[config.mk]
export PLATFORM = ihp-sg13g2
export DESIGN_NAME = vec_host_ctrl
export DESIGN_NICKNAME = d
export VERILOG_FILES = /design/src/rtl/vec_host_pkg.sv /design/src/rtl/vec_host_dump_fifo.sv /design/src/rtl/vec_host_ctrl.sv
export SDC_FILE = /design/constraint.sdc
export NUM_CORES = 1
export LEC_CHECK = 0
export ABC_AREA = 1
export BUFFER_PORTS_ARGS = -buffer_cell sg13g2_buf_1
export CORE_ASPECT_RATIO = 0.75
export CORE_MARGIN = 22
export CORE_UTILIZATION = 40
export DETAILED_ROUTE_END_ITERATION = 10
export PLACE_DENSITY_LB_ADDON = 0.3
export SYNTH_ARGS = -nofsm -noshare
export SYNTH_HDL_FRONTEND = slang
export SYNTH_SLANG_ARGS = --single-unit
[constraint.sdc]
create_clock -name clock -period 2.7 [get_ports clock]
set_input_delay 0.405 -clock clock [delete_from_list [all_inputs] [get_ports clock]]
set_output_delay 0.405 -clock clock [all_outputs]
set_load 0.005 [all_outputs]
[src/rtl/vec_host_pkg.sv]
// Shared types and default widths for the vec core host sequencer.
package vec_host_pkg;

  localparam int DEF_NUM_CORES = 4;
  localparam int DEF_WORD_W    = 32;
  localparam int DEF_ADDR_W    = 16;
  localparam int DEF_TIMEOUT_W = 24;

  // Fixed encodings kept identical to the legacy controller.
  localparam logic [2:0] ST_IDLE      = 3'd0;
  localparam logic [2:0] ST_LOAD_INST = 3'd1;
  localparam logic [2:0] ST_LOAD_DATA = 3'd2;
  localparam logic [2:0] ST_RUN       = 3'd3;
  localparam logic [2:0] ST_WAIT_DONE = 3'd4;
  localparam logic [2:0] ST_DUMP      = 3'd5;
  localparam logic [2:0] ST_FIN       = 3'd6;

  typedef enum logic [2:0] {
    IDLE      = ST_IDLE,
    LOAD_INST = ST_LOAD_INST,
    LOAD_DATA = ST_LOAD_DATA,
    RUN       = ST_RUN,
    WAIT_DONE = ST_WAIT_DONE,
    DUMP      = ST_DUMP,
    FIN       = ST_FIN
  } state_t;

  typedef enum logic {
    MEM_INST = 1'b0,
    MEM_DATA = 1'b1
  } mem_sel_t;

endpackage

[src/rtl/vec_host_dump_fifo.sv]
// Two-entry output FIFO for dumped words; count lets the caller budget reads.
module vec_host_dump_fifo #(
  parameter int WORD_W = 32
) (
  input  logic              clock,
  input  logic              reset,
  input  logic              push,
  input  logic [WORD_W-1:0] push_data,
  output logic              out_valid,
  input  logic              out_ready,
  output logic [WORD_W-1:0] out_data,
  output logic [1:0]        count
);

  logic [WORD_W-1:0] store [2];
  logic              rd_ptr;
  logic              wr_ptr;
  logic              pop;

  assign out_valid = (count != 2'd0);
  assign pop       = out_valid & out_ready;
  assign out_data  = store[rd_ptr];

  // Pointer and occupancy tracking.
  always_ff @(posedge clock or posedge reset) begin
    if (reset) begin
      rd_ptr <= 1'b0;
      wr_ptr <= 1'b0;
      count  <= 2'd0;
    end else begin
      if (push) wr_ptr <= ~wr_ptr;
      if (pop)  rd_ptr <= ~rd_ptr;
      count <= count + 2'(push) - 2'(pop);
    end
  end

  // Word storage; contents are don't-care while the slot is empty.
  always_ff @(posedge clock) begin
    if (push) store[wr_ptr] <= push_data;
  end

endmodule

[src/rtl/vec_host_ctrl.sv]
// Host sequencer for the vec core array: load inst/data memories from the
// input stream, release core resets, wait for done, dump data memories.
// Optional watchdog: define VEC_HOST_TIMEOUT_EN.
module vec_host_ctrl
  import vec_host_pkg::*;
#(
  parameter int NUM_CORES = DEF_NUM_CORES,
  parameter int WORD_W    = DEF_WORD_W,
  parameter int ADDR_W    = DEF_ADDR_W,
  parameter int TIMEOUT_W = DEF_TIMEOUT_W
) (
  input  logic                        clock,
  input  logic                        reset,
  input  logic                        start,
  input  logic [NUM_CORES-1:0]        core_mask,
  input  logic [ADDR_W:0]             inst_len,
  input  logic [ADDR_W:0]             data_len,
  input  logic [ADDR_W:0]             dump_len,
  input  logic                        in_valid,
  output logic                        in_ready,
  input  logic [WORD_W-1:0]           in_data,
  output logic                        out_valid,
  input  logic                        out_ready,
  output logic [WORD_W-1:0]           out_data,
  output logic [NUM_CORES-1:0]        mem_we,
  output logic [NUM_CORES-1:0]        mem_re,
  output logic                        mem_sel,
  output logic [ADDR_W-1:0]           mem_addr,
  output logic [WORD_W-1:0]           mem_wdata,
  input  logic [NUM_CORES*WORD_W-1:0] mem_rdata,
  output logic [NUM_CORES-1:0]        core_reset,
  input  logic [NUM_CORES-1:0]        core_done,
  output logic                        busy,
  output logic                        finished,
  output logic                        timeout
);

  localparam int CORE_W = (NUM_CORES > 1) ? $clog2(NUM_CORES) : 1;
  localparam logic [ADDR_W:0] LEN_MAX = {1'b1, {ADDR_W{1'b0}}};

  // {found, index} of the lowest set mask bit at or above 'from'.
  function automatic logic [CORE_W:0] find_core(input logic [NUM_CORES-1:0] m,
                                                input int unsigned from);
    logic [CORE_W:0] r;
    r = '0;
    for (int unsigned i = NUM_CORES; i > 0; i--) begin
      if ((i - 1) >= from && m[i-1]) r = {1'b1, CORE_W'(i - 1)};
    end
    return r;
  endfunction

  function automatic logic [ADDR_W:0] sat_len(input logic [ADDR_W:0] l);
    return (l[ADDR_W] && (|l[ADDR_W-1:0])) ? LEN_MAX : l;
  endfunction

  state_t                state;
  logic [NUM_CORES-1:0]  mask_q;
  logic [NUM_CORES-1:0]  flags;
  logic [ADDR_W:0]       inst_len_q, data_len_q, dump_len_q;
  logic [ADDR_W-1:0]     addr;
  logic [CORE_W-1:0]     ptr;
  logic [CORE_W-1:0]     rd_core;
  logic                  reads_done;
  logic                  pend;
  logic [CORE_W:0]       first_start, first_run, next_core;
  logic [ADDR_W:0]       sec_len;
  logic                  load, wr, re, sec_last, dump_last, pop;
  logic [1:0]            fifo_count;
  logic [2:0]            occ;
  logic [NUM_CORES-1:0]  cur_onehot;

  assign first_start = find_core(core_mask, 0);
  assign first_run   = find_core(mask_q, 0);
  assign next_core   = find_core(mask_q, 32'(ptr) + 32'd1);

  assign load       = (state == LOAD_INST) || (state == LOAD_DATA);
  assign sec_len    = (state == LOAD_INST) ? inst_len_q : data_len_q;
  assign sec_last   = ({1'b0, addr} == sec_len - (ADDR_W+1)'(1));
  assign dump_last  = ({1'b0, addr} == dump_len_q - (ADDR_W+1)'(1));
  assign cur_onehot = NUM_CORES'(1) << ptr;

  assign in_ready = load && (sec_len != '0);
  assign wr       = in_valid && in_ready;

  // Read credit: FIFO slots minus words already committed, counting the one
  // leaving this cycle, so a captured read word always finds a free slot.
  assign pop = out_valid && out_ready;
  assign occ = 3'(fifo_count) + 3'(pend) - 3'(pop);
  assign re  = (state == DUMP) && !reads_done && (dump_len_q != '0) && (occ < 3'd2);

  assign mem_we     = wr ? cur_onehot : '0;
  assign mem_re     = re ? cur_onehot : '0;
  assign mem_sel    = (state == LOAD_INST) ? MEM_INST : MEM_DATA;
  assign mem_addr   = addr;
  assign mem_wdata  = in_data;
  assign core_reset = (state == RUN || state == WAIT_DONE || state == DUMP) ? ~mask_q : '1;
  assign busy       = (state != IDLE) && (state != FIN);

`ifdef VEC_HOST_TIMEOUT_EN
  logic [TIMEOUT_W-1:0] wd_cnt;
  logic [TIMEOUT_W-1:0] wd_next;
  logic                 timeout_q;
  assign wd_next = wd_cnt + TIMEOUT_W'(1);
  assign timeout = timeout_q;
`else
  assign timeout = 1'b0;
`endif

  vec_host_dump_fifo #(.WORD_W(WORD_W)) u_fifo (
    .clock     (clock),
    .reset     (reset),
    .push      (pend),
    .push_data (mem_rdata[int'(rd_core)*WORD_W +: WORD_W]),
    .out_valid (out_valid),
    .out_ready (out_ready),
    .out_data  (out_data),
    .count     (fifo_count)
  );

  // Job sequencing: load, run, wait, dump, finish.
  always_ff @(posedge clock or posedge reset) begin
    if (reset) begin
      state      <= IDLE;
      mask_q     <= '0;
      flags      <= '0;
      inst_len_q <= '0;
      data_len_q <= '0;
      dump_len_q <= '0;
      addr       <= '0;
      ptr        <= '0;
      rd_core    <= '0;
      reads_done <= 1'b0;
      pend       <= 1'b0;
      finished   <= 1'b0;
`ifdef VEC_HOST_TIMEOUT_EN
      wd_cnt     <= '0;
      timeout_q  <= 1'b0;
`endif
    end else begin
      finished <= 1'b0;
      pend     <= re;
      if (re) rd_core <= ptr;
      case (state)
        IDLE: if (start) begin
`ifdef VEC_HOST_TIMEOUT_EN
          timeout_q <= 1'b0;
`endif
          if (!first_start[CORE_W]) begin
            state <= FIN;
          end else begin
            mask_q     <= core_mask;
            inst_len_q <= sat_len(inst_len);
            data_len_q <= sat_len(data_len);
            dump_len_q <= sat_len(dump_len);
            ptr        <= first_start[CORE_W-1:0];
            addr       <= '0;
            state      <= LOAD_INST;
          end
        end
        LOAD_INST: begin
          if (inst_len_q == '0 || (wr && sec_last)) begin
            addr  <= '0;
            state <= LOAD_DATA;
          end else if (wr) begin
            addr <= addr + ADDR_W'(1);
          end
        end
        LOAD_DATA: begin
          if (data_len_q == '0 || (wr && sec_last)) begin
            addr <= '0;
            if (next_core[CORE_W]) begin
              ptr   <= next_core[CORE_W-1:0];
              state <= LOAD_INST;
            end else begin
              state <= RUN;
            end
          end else if (wr) begin
            addr <= addr + ADDR_W'(1);
          end
        end
        RUN: begin
          flags      <= '0;
          addr       <= '0;
          reads_done <= 1'b0;
          if (first_run[CORE_W]) ptr <= first_run[CORE_W-1:0];
`ifdef VEC_HOST_TIMEOUT_EN
          wd_cnt     <= '0;
`endif
          state      <= WAIT_DONE;
        end
        WAIT_DONE: begin
          flags <= flags | core_done;
          if ((flags & mask_q) == mask_q) state <= DUMP;
`ifdef VEC_HOST_TIMEOUT_EN
          else if (wd_next == '1) begin
            timeout_q <= 1'b1;
            state     <= FIN;
          end
          wd_cnt <= wd_next;
`endif
        end
        DUMP: begin
          if (!reads_done && (dump_len_q == '0 || (re && dump_last))) begin
            addr <= '0;
            if (next_core[CORE_W]) ptr <= next_core[CORE_W-1:0];
            else                   reads_done <= 1'b1;
          end else if (re) begin
            addr <= addr + ADDR_W'(1);
          end
          if (reads_done && !pend && (fifo_count == 2'd0 || (fifo_count == 2'd1 && pop)))
            state <= FIN;
        end
        FIN: begin
          finished <= 1'b1;
          state    <= IDLE;
        end
        default: state <= IDLE;
      endcase
    end
  end

endmodule

# Word-level counts from Yosys, hierarchy flattened
# Memory sizes are Yosys's and may differ from the RTL's.
# Index checks and enable logic that the tools add are counted.
# W data, S select, Z words.
[classes]
n_addsub = 8
mul = 0
n_div = 0
order_cmp = 5
n_eq_ne = 21
shift = 2
muxes = 50
n_bitwise = 6
n_reduce_logical = 50
[ops]
columns = ["op", "n"]
rows = [
  ["$shiftx A128 B8 Y32", 1],
  ["$mux W16", 7],
  ["$pmux W16 S5", 1],
  ["$mux W17", 4],
  ["$mux W3", 18],
  ["$logic_not A17 Y1", 3],
  ["$reduce_or A16 Y1", 3],
  ["$eq A16 B17 Y1", 2],
  ["$reduce_bool A17 Y1", 2],
  ["$sub A17 B1 Y17 const B", 2],
  ["$logic_and A1 B1 Y1", 20],
  ["$pmux W3 S6", 1],
  ["$add A16 B1 Y16 const B", 1],
  ["$mux W2", 7],
  ["$mux W4", 3],
  ["$ne A2 B1 Y1 const B", 5],
  ["$eq A3 B3 Y1 const B", 3],
  ["$ne A2 B2 Y1 const B", 4],
  ["$pmux W2 S4", 1],
  ["$pmux W4 S2", 1],
  ["$logic_or A1 B1 Y1", 7],
  ["$eq A3 B2 Y1 const B", 2],
  ["$ge A1 B3 Y1 const A", 2],
  ["$ge A2 B3 Y1 const A", 2],
  ["other kinds (30)", 40],
]
[word_totals]
regBits = 89
latch_bits = 0
ramBits = 64
mem_bits_ro = 0
inputBits = 224
output_inout_bits = 98
wordCells = 158
n_memories = 1
[memory_table]
columns = ["memory", "words", "word_bits", "read_ports", "rd_ports_with_merged_regs", "wr", "line", "rtl"]
rows = [
  ["u_fifo.store", 2, 32, 1, 0, 1, "vec_host_dump_fifo.sv:15", "logic [WORD_W-1:0] store [2];"],
]

# Longest topological paths before layout
# Gate-level depths: netlist (run 1).
[logic_depth]
depth_word = 10
ltp_mapped = 26
ltp_nobuf = 22

# Cells and area by module
# A second synthesis (run 1) with hierarchy kept.
[unflattened]
cells_unflattened = 1289
area_unflattened_um2 = 17658.3
[modules_own_cells]
columns = ["module", "instances", "cells_per_inst", "area_per_inst_um2", "seq_area_each_um2"]
rows = [
  ["vec_host_ctrl", 1, 991, 11942.9, 4164.0],
  ["vec_host_dump_fifo", 1, 298, 5715.4, 3331.2],
]

# Least setup slack after synthesis (run 1)
# Ideal clock, no wire load.
[synth_path]
kind = "register to register"
from = "register state[1]"
to = "register addr[0] (netlist: mem_addr[0])"
setup_time_ps = 118
arrival_time_ps = 2211
t_required_ps = 2582
slack_ps = 371
path_stages_with_launch = 22
path_buffers = 4
period_less_slack_ps = 2329
path_cell_list = "dfrbpq_1 > buf_16 > inv_8 > nand3_1 > buf_4 > buf_16 > o21ai_1 > nand4_1 > nor3_2 > nand4_1 > nor3_2 > nand2_2 > xnor2_1 > inv_1 > nor2_1 > nor3_1 > nand3_1 > nand2_2 > nand2_2 > buf_8 > nand2_2 > nand2_2"
[synth_between]
elab_chain_len = 9
word_cells_on_any_way = 31
classes_between = "add/sub (1); eq/ne (8); mux (6); reduce/logical (16)"
[synth_rtl]
columns = ["item", "line", "rtl"]
rows = [
  ["start, declared", "vec_host_ctrl.sv:56", "state_t state;"],
  ["start signal, assigned", "vec_host_ctrl.sv:123", "state <= IDLE;"],
  ["start signal, assigned", "vec_host_ctrl.sv:149", "state <= FIN;"],
  ["start signal, assigned", "vec_host_ctrl.sv:157", "state <= LOAD_INST;"],
  ["branches (longest 9 deep; another with $sub A17 B1 Y17)", "--", ""],
  ["end signal, assigned", "vec_host_ctrl.sv:165", "addr <= addr + ADDR_W'(1);"],
  ["end signal, assigned", "vec_host_ctrl.sv:178", "addr <= addr + ADDR_W'(1);"],
  ["end signal, assigned", "vec_host_ctrl.sv:208", "addr <= addr + ADDR_W'(1);"],
  ["end, declared", "vec_host_ctrl.sv:60", "logic [ADDR_W-1:0] addr;"],
]
# Parallel ways; which one is timed is not known.
# A chain may end at the register's enable or synchronous reset.

# Worst setup path in the final report (run 1)
[layout_path]
from = "register dump_len_q[0]"
to = "output port mem_re[1]"
[layout_between]
elab_chain_len = 4
[layout_rtl]
columns = ["item", "line", "rtl"]
rows = [
  ["start, declared", "vec_host_ctrl.sv:59", "logic [ADDR_W:0] inst_len_q, data_len_q, dump_len_q;"],
  ["start signal, assigned", "vec_host_ctrl.sv:154", "dump_len_q <= sat_len(dump_len);"],
  ["$reduce_bool A17 Y1", "vec_host_ctrl.sv:89", "assign re = (state == DUMP) && !reads_done && (dump_len_q != '0) && (occ < 3'd2);"],
  ["$logic_and A1 B1 Y1 (2 in a row)", "vec_host_ctrl.sv:89", ""],
  ["named net re", "vec_host_ctrl.sv:67", "logic load, wr, re, sec_last, dump_last, pop;"],
  ["$mux W4", "vec_host_ctrl.sv:92", "assign mem_re = re ? cur_onehot : '0;"],
  ["end, declared", "vec_host_ctrl.sv:26", "output logic [NUM_CORES-1:0] mem_re,"],
]
# The timed path passes the listed nets, and every way through them passes these cells.

==> flow_metrics.tcl, run 1 <==
set metrics [dict create \
    power.leakage_nw 1500 \
    finalClockSkew_ns 0.00743 \
    irDropWorstVdd_uv 11200 \
    num_rows 48 \
    setup_violations 0 \
    run_status "finished with violations" \
    initial_core_util_pct 40.4 \
    numCtsBuffers 49 \
    cp_data_required_time_ns 2.30 \
    grt_start_max_net_pins 17 \
    grt_pass1_vias 10098 \
    globalRouteTotalUtil_pct 8.82 \
    cp.arrival_ns 2.14 \
    syn2layout_area_growth_pct 22.2 \
    taps 0 \
    min_period_ns 2.54 \
    violations "max-fanout violations" \
    die_h_um 227 \
    fp.dieW_um 288 \
    cts_sinks 153 \
    routedWlPerCell_um 25.2 \
    overflow 0 \
    synth_cells 1371 \
    route.detailed.drc 0 \
    placedCellCount 1691 \
    hold_viol 0 \
    mostFrequentLayoutCells "buf_1, nand2_1, o21ai_1" \
    io_buffers 256 \
    slew_violations 0 \
    clk_path_buf_depth 3 \
    ys.warnings.count 1 \
    syn_area_sq_um 17800 \
    antennaDiodeCount 0 \
    fanout_violations 1 \
    wl_metal4_um 1160 \
    slew_headroom_pct 76.7 \
    tightest_slew_ns 0.584 \
    cts_max_level 5 \
    place.gp.congestion 0.548 \
    first_pass_iters 4 \
    drt-metal2-wl_um 22700 \
    fin_cells 1776 \
    ys_ff_latch 153 \
    fmax_ghz 0.394 \
    worstSetupPathType "reg2out" \
    drive_gt1_share_pct 6.02 \
    crit_path_end_kind "output port" \
    power_per_cell_area_nw_per_um2 536 \
    wl_metal3_um 20900 \
    root_buffer "buf_8" \
    nNetsFinal 1995 \
    cp_max_fo 5 \
    hp-class "in2reg" \
    mostFrequentLayoutCell "buf_1" \
    drtAntennaViolNets 0 \
    clk_latency_ns 0.37 \
    dieArea_sq_um 65300 \
    seq_area_frac_synth_pct 42.0 \
    reg2reg_slack_ns 0.17 \
    path_clk_slew_ns 0.03 \
    cts_tree "built" \
    fin_tns_setup_ns 0 \
    vias_per_cell 5.67 \
    startpoint_type "flop" \
    core_area_sq_um 44200 \
    synth_flop_cell "dfrbpq_1" \
    drt_iter0_markers 484 \
    synth.avg_cell_area_sq_um 13.0 \
    antenna_found_initial 0 \
    hpwl_um 36800 \
    io_pins 322 \
    yosys.cell_types.count 35 \
    cap_viol_max_count 0 \
    finalCritPeriodShare_pct 94.1 \
    vias 10078 \
    grt_pass1_wl_um 67000 \
    wirelength_um 44800 \
]
## critical path: stages (launching register included)
cell and delay [ns]:
dfrbpq_1 0.20, nor3_2 0.16, nand4_1 0.13, buf_2 0.12, nor2_2 0.07, nand4_1 0.16, nor3_2 0.12, nand2_1 0.10
nor2_2 0.10, nand3_1 0.17, nor2_2 0.15, nor2_2 0.06, inv_2 0.09, nor3_1 0.06, buf_1 0.09
## kinds of logic (layout without fill, tap and decap cells)
family | Yosys count | count (layout) | share of synthesized area [%]
flip-flops | 153 | 153 | 42.0
multiplexers | 32 | 32 | 3.25
AO/OA/AOI/OAI | 298 | 298 | 15.2
AND/OR/NAND/NOR | 565 | 565 | 25.8
XOR/XNOR | 30 | 30 | 2.44
buffers and inverters | 291 | 633 | 11.2
other | 2 | 65 | 0.0813
## per-layer routing
layer,share of wire [%],global-route usage [%],vias to the layer above
Metal1,-,-,5264
Metal5,0,0,-
Metal3,47,15.0,207
Metal2,51,20.8,4607
Metal4,2.6,0.00664,0
## registers in the layout (all words and copies together), names as in the netlist, 2 cells and up
name / cells
inst_len_q: 17
data_len_q: 17
u_fifo.store: 64
ptr: 2
flags: 4
mask_q: 4
u_fifo.count: 2
dump_len_q: 17
mem_addr: 16
rd_core: 2
state: 3
## final cells by class
| cell class | instances | area [sq um] |
|---|---|---|
| Clock inverter | 7 | 38.1 |
| Fill cell | 2679 | 22300 |
| Multi-Input combinational cell | 925 | 8380 |
| Tie cell | 65 | 472 |
| Sequential cell | 153 | 7500 |
| Timing Repair Buffer | 393 | 2880 |
| Clock buffer | 49 | 1500 |
| Inverter | 184 | 1050 |
## per-stage QoR
step | utilization (%) | hold slack, ns | instance area (sq um) | power, mW | setup slack [ns]
2_1_floorplan | - | 0.264 | 18300 | 7.74 | 0.371
3_3_place_gp | 45.3 | 0.277 | 20000 | 8.86 | 0.201
3_5_place_dp | 45.3 | 0.281 | 20000 | 8.96 | 0.0452
4_1_cts | 48.8 | 0.173 | 21600 | 11.6 | 0.00822
5_1_grt | 49.4 | 0.175 | 21800 | 12.4 | -0.0734
6_report | 49.4 | 0.204 | 21800 | 11.7 | 0.160
## path summary, 6_finish.rpt
path                                        to  depth (start not counted)                 from
min in group asynchronous        dump_len_q[2]                          2                reset
max reg2reg                           state[0]                         19             state[2]
min reg2reg                u_fifo.store[1][27]                          2  u_fifo.store[1][27]
max                                  mem_re[1]                         14        dump_len_q[0]
min                             dump_len_q[12]                          3         dump_len[12]
max in group asynchronous        data_len_q[9]                          5                reset
## synthesized netlist by cell type (27+ instances only)
cell type,n,share of area (%)
nor3_1,31,1.6
nand3_1,83,4.2
o21ai_1,212,11
buf_1,97,3.9
a21oi_1,84,4.3
dfrbpq_1,153,42
mux2_1,32,3.3
nand2_2,27,1.6
nand2_1,288,12
nor2_1,81,3.3
inv_1,181,5.5
xnor2_1,27,2.2
## where the power goes
part           switching, mW  total, mW  internal (mW)
Sequential             0.409       4.83           4.42
Clock                  0.801       2.57           1.76
Combinational           2.66       4.30           1.64
## timing repair
action	CTS	global route
setup buffers	1	28
hold buffers	0	0
hold endpoints to repair	0	0
gates resized for setup	1	13
endpoints found under the setup margin	4	25
pin swaps	1	20
No activity file was read; power rests on OpenSTA's default activity.
==> inputs of run 2 (changes only) <==
- SYNTH_HIERARCHICAL: not set -> 1
==> flow_metrics.tcl, run 2 <==
set metrics [dict create \
    antennaDiodeCount 0 \
    worstSetupPathType "reg2reg" \
    mostFrequentLayoutCells "buf_1, nand2_1, o21ai_1" \
    startpoint_type "flop" \
    drive_gt1_share_pct 6.17 \
    drt_iter0_markers 405 \
    cp_max_fo 8 \
    io_buffers 256 \
    finalCritPeriodShare_pct 93.3 \
    ys.warnings.count 4 \
    run_status "finished with violations" \
    violations "max-fanout violations" \
    nNetsFinal 1920 \
    overflow 0 \
    synth_cells 1289 \
    grt_pass1_vias 9734 \
    crit_chain "inv_8 -> nand3_1 -> buf_4 -> o21ai_1 -> nand4_1 -> nor3_2 -> nand4_1 -> nor3_2 -> buf_1 -> nand2_2 -> nand2b_1 -> a21oi_1 -> nor3_2 -> nand3_1 -> buf_4 -> nand2_2 -> nand2_2 -> buf_8 -> nand3_1 -> nand2_2" \
    vias_per_cell 5.56 \
    crit_path_end_kind "flop" \
    largest_reg_flops 64 \
    grt_start_max_net_pins 17 \
    vias 9461 \
    cap_viol_max_count 0 \
    fin_cells 1701 \
    seq_area_frac_synth_pct 42.4 \
    wirelength_um 43400 \
    setup_violations 0 \
    hold_depth 3 \
    hold_viol 0 \
    tightest_slew_ns 0.620 \
    reg2reg_depth 20 \
    hpwl_um 35800 \
    finalClockSkew_ns 0.00452 \
    dpl_cell_area_sq_um 19600 \
    syn2layout_area_growth_pct 21.6 \
    synth_top_area_cell "dfrbpq_1" \
    globalRouteTotalUtil_pct 8.74 \
    ctsHoldBuffers 0 \
    die_h_um 226 \
    path_clk_slew_ns 0.03 \
    route.detailed.drc 0 \
    slowest_stage "dfrbpq_2" \
    hold_ws_ns 0.203 \
    cts_tree "built" \
    fanout_violations 1 \
    synth.area.top_cells "dfrbpq_1, nand2_1, o21ai_1" \
    slew_headroom_pct 75.3 \
    design_power_total_mw 11.3 \
    syn_area_sq_um 17700 \
    mostFrequentLayoutCell "buf_1" \
    ys_top_cells_by_count "nand2_1, o21ai_1, dfrbpq_1, inv_1, nand3_1" \
    final_area_sq_um 21500 \
    initial_core_util_pct 41.0 \
    max_stage_delay_ns 0.22 \
    cp.arrival_ns 2.77 \
    yosys.cell_types.count 33 \
    first_pass_iters 5 \
    synth.most_common_cell "nand2_1" \
    fp.dieW_um 287 \
    taps 0 \
    placedCellCount 1615 \
    power_per_cell_area_nw_per_um2 527 \
    synth.avg_cell_area_sq_um 13.7 \
    slew_violations 0 \
    grt_pass1_wl_um 65800 \
    antenna_found_initial 0 \
    cp_data_required_time_ns 2.95 \
    cts_sinks 153 \
    cts_max_level 5 \
    num_rows 47 \
    place.gp.congestion 0.554 \
    power.leakage_nw 1450 \
    min_period_ns 2.52 \
    synth_top_area_share_pct 42.4 \
    fmax_ghz 0.397 \
    routedWlPerCell_um 25.5 \
    clk_latency_ns 0.37 \
    dieArea_sq_um 64800 \
    numCtsBuffers 49 \
    regMostFlops "u_fifo/store" \
    synth_flop_cell "dfrbpq_1" \
    core_area_sq_um 43100 \
    drtAntennaViolNets 0 \
    root_buffer "buf_8" \
    irDropWorstVdd_uv 28200 \
    hp-class "in2reg" \
    cp_common_cell "nand2_2" \
    grt_setup_unrepaired "true" \
    clk_path_buf_depth 3 \
    ys_ff_latch 153 \
    io_pins 322 \
]
run 2: final cells by class:
class | instances | area, sq um
tie cells | 65 | 472
flip-flops and latches | 153 | 7500
clock inverters | 7 | 38.1
fillers | 2604 | 21600
repair buffers | 397 | 2950
multi-input cells | 880 | 8160
clock buffers | 49 | 1500
inverters | 150 | 846
run 2: path summary, 6_finish.rpt:
check	startpoint	endpoint	slack [ns]
worst max register to register	state[2]	mem_addr[12]	0.18
worst min register to register	u_fifo/wr_ptr	u_fifo/wr_ptr	0.28
min in group asynchronous	reset	u_fifo/count[1]	0.31
worst min-delay path	core_done[2]	flags[2]	0.20
max in group asynchronous	reset	mask_q[1]	1.65
worst max-delay path	state[2]	mem_addr[12]	0.18
run 2: repair_timing:
item | CTS | global route
pin swaps | 0 | 11
gates resized for setup | 1 | 14
setup endpoints to repair | 12 | 25
setup buffers | 4 | 26
run 2: worst max-delay path, delay by kind of cell, from the launching register on:
kind | cells | cell delay [ns]
and+or+nand+nor | 13 | 1.44
AOI/OAI and AO/OA | 2 | 0.23
DFF | 1 | 0.22
buffers and inverters | 5 | 0.51
run 2: layer usage:
metal	global-route usage, %	wire (um)
Metal2	19.9	21900
Metal3	15.4	20600
Metal4	0.0936	883
Metal5	0	32
run 2: per-stage QoR:
step	utilization, %	TNS (ns)	setup slack, ns
detailed placement	45.6	-0.132	-0.0238
global placement	45.6	0	0.0371
finish	49.9	0	0.180
floorplan	-	0	0.468
CTS	49.3	-0.00124	-0.00124
global route	49.9	-0.169	-0.0315
run 2: power by group:
part / switching (mW) / internal (mW)
sequential: 0.355 / 4.34
combinational: 2.41 / 1.64
clock: 0.807 / 1.76
total: 3.58 / 7.74
run 2: logic make-up after synthesis:
group | after synthesis | share of synthesized area, %
buffers and inverters | 254 | 11.3
multiplexers | 32 | 3.29
XOR/XNOR | 43 | 3.53
AND/OR/NAND/NOR | 527 | 24.5
flip-flops | 153 | 42.4
AO/OA/AOI/OAI | 278 | 14.8
other | 2 | 0.0822
==> inputs of run 3 (changes only) <==
- ABC_AREA: 1 -> not set
- CORE_UTILIZATION: 40 -> 35
==> flow_metrics.tcl, run 3 <==
set metrics [dict create \
    run_status "finished with violations" \
    violations "max-fanout violations" \
    fin_tns_setup_ns 0 \
    hp-class "in2reg" \
    io_buffers 256 \
    cap_viol_max_count 0 \
    numCtsBuffers 49 \
    final_area_sq_um 21900 \
    globalRouteTotalUtil_pct 8.24 \
    clk_latency_ns 0.38 \
    grt_start_max_net_pins 17 \
    io_pins 322 \
    muxShareOfSynthArea_pct 18.3 \
    cts_tree "built" \
    route.detailed.drc 0 \
    min_period_ns 2.52 \
    path_buf_inv 1 \
    cp.arrival_ns 2.11 \
    place.gp.congestion 0.593 \
    hold_viol 0 \
    path_clk_slew_ns 0.03 \
    slowest_stage "or4_1" \
    antenna_found_initial 0 \
    postCtsSetupBuffers 0 \
    synth-simple-area-share_pct 19.0 \
    syn_area_sq_um 18700 \
    placedCellCount 1389 \
    grtUsagemetal4_pct 0.00575 \
    initial_core_util_pct 35.7 \
    core_area_sq_um 52500 \
    die_h_um 244 \
    regMostFlops "u_fifo/store" \
    finalClockSkew_ns 0.00728 \
    synth_top_area_share_pct 40.0 \
    synth_top_area_cell "dfrbpq_1" \
    ys_ff_latch 153 \
    mostFrequentLayoutCells "buf_1, dfrbpq_1, mux2_1" \
    grt_setup_unrepaired "false" \
    synth.area.top_cells "dfrbpq_1, mux2_1, mux4_1" \
    overflow 0 \
    grt.busiest_layer "Metal2" \
    antennaDiodeCount 0 \
    synth.most_common_cell "dfrbpq_1" \
    dpl_cell_area_sq_um 20400 \
    routedWlPerCell_um 33.5 \
    cts_resized 0 \
    crit_path_end_kind "output port" \
    register_area_sq_um 7500 \
    use_metal2_pct 18.2 \
    slew_headroom_pct 80.3 \
    num_rows 52 \
    cts_max_level 5 \
    power_per_cell_area_nw_per_um2 525 \
    wirelength_um 48500 \
    vias_per_cell 6.28 \
    syn2layout_area_growth_pct 17.0 \
    drive_gt1_share_pct 5.12 \
    synth_cells 1106 \
    ys.warnings.count 4 \
    cp_data_required_time_ns 2.30 \
    slew_violations 0 \
    grt_pass1_wl_um 71200 \
    num-fill-cells 3243 \
    clk_path_buf_depth 3 \
    irDropWorstVdd_uv 6490 \
    fin_cells 1445 \
    nNetsFinal 1664 \
    taps 0 \
    worstSetupPathType "reg2out" \
    fanout_violations 1 \
    use_metal3_pct 15.0 \
    mostFrequentLayoutCell "buf_1" \
    yosys.cell_types.count 42 \
    multi_input_area_sq_um 9460 \
    hpwl_um 39900 \
    drt_iter0_markers 515 \
    root_buffer "buf_8" \
    crit_chain "or4_1 -> nor4_2 -> nand4_1 -> a21o_1 -> and2_1 -> and2_1 -> buf_1" \
    tightest_slew_ns 0.494 \
    drtAntennaViolNets 0 \
    vias 9078 \
    setup_violations 0 \
    synth_flop_cell "dfrbpq_1" \
    synth_xor_xnor_area_share_pct 2.79 \
    synth.avg_cell_area_sq_um 16.9 \
    first_pass_iters 5 \
    ys_top_cells_by_count "dfrbpq_1, mux2_1, buf_1, o21ai_1, nand2_1" \
    seq_area_frac_synth_pct 40.0 \
    startpoint_type "flop" \
    max_stage_delay_ns 0.30 \
    finalCritPeriodShare_pct 93.2 \
    synth_comb_area_leader "simple AND/OR/NAND/NOR gates" \
    cp_common_cell "and2_1" \
    cp_top_family "simple AND/OR/NAND/NOR gates" \
    ctsHoldBuffers 0 \
    cp_max_fo 8 \
    power.leakage_nw 2020 \
    dieArea_sq_um 76000 \
    grt_pass1_vias 9671 \
    fp.dieW_um 311 \
    largest_reg_flops 64 \
    cts_sinks 153 \
    fmax_ghz 0.398 \
    synth_compound_area_share_pct 10.4 \
]
run 3: changes by cell type after synthesis, moves of 20 or more:
cell      previous run  this run
nand2_1            291        66
inv_1              147        55
mux2_1              32       118
o21ai_1            154        74
nand3_1             88        29
a21oi_1             82        31
nand2b_1             6        51
mux4_1               0        32
a221oi_1             2        28
xnor2_1             39        17
buf_1               74        94
run 3: path summary, 6_finish.rpt:
kind                          startpoint              end  slack [ns]  depth (start not counted)
min reg2reg                     flags[0]         flags[0]        0.30                          2
min                         dump_len[12]   dump_len_q[12]        0.22                          3
max                        inst_len_q[1]        mem_we[0]        0.18                          7
min in group asynchronous          reset  u_fifo/count[0]        0.36                          2
max reg2reg                     state[0]      mem_addr[7]        0.34                         12
max in group asynchronous          reset      mem_addr[6]        1.65                          4
run 3: metrics by stage:
stage,total power [mW],hold slack (ns),setup slack [ns],utilization (%)
2_1_floorplan,7.81,0.270,0.616,-
3_3_place_gp,8.86,0.288,0.445,38.8
3_5_place_dp,8.92,0.294,0.387,38.8
4_1_cts,11.5,0.161,0.134,41.8
5_1_grt,12.1,0.172,0.00930,41.8
6_report,11.5,0.217,0.184,41.8
run 3: worst register-to-register path, stage delays in order (launching register included):
cell and delay, ns:
dfrbpq_1 0.23, nor2b_1 0.17, buf_2 0.16, buf_1 0.20, and4_2 0.22, a22oi_1 0.11
or4_1 0.23, nand4_1 0.08, nand4_1 0.19, o21ai_1 0.14, a21o_1 0.21, buf_1 0.19
o21ai_1 0.10
run 3: cells by family (layout without fill, tap and decap cells):
group	after synthesis	after routing
simple gates	381	381
buf+inv	195	471
xor+xnor	36	36
flops	153	153
compound gates	186	186
other cells	2	65
mux	153	153
run 3: routing by layer:
layer | wire length (um) | share of wire [%] | up-vias
Metal1 | - | - | 4671
Metal2 | 23000 | 47 | 4236
Metal3 | 24300 | 50 | 161
Metal4 | 975 | 2.0 | 10
Metal5 | 144 | 0.30 | -
run 3: layout make-up:
| cell class | count | area share, % |
|---|---|---|
| clock buffers | 49 | 6.86 |
| clock inverters | 7 | 0.174 |
| tie cells | 65 | 2.15 |
| multi-input cells | 756 | 43.2 |
| repair buffers | 358 | 12.0 |
| flip-flops and latches | 153 | 34.2 |
| inverters | 57 | 1.45 |
run 3: report_power, final:
group | switching [mW] | internal, mW | total [mW]
Sequential | 0.533 | 4.29 | 4.82
Clock | 0.808 | 1.76 | 2.57
Combinational | 2.05 | 2.06 | 4.12
Total | 3.39 | 8.12 | 11.5
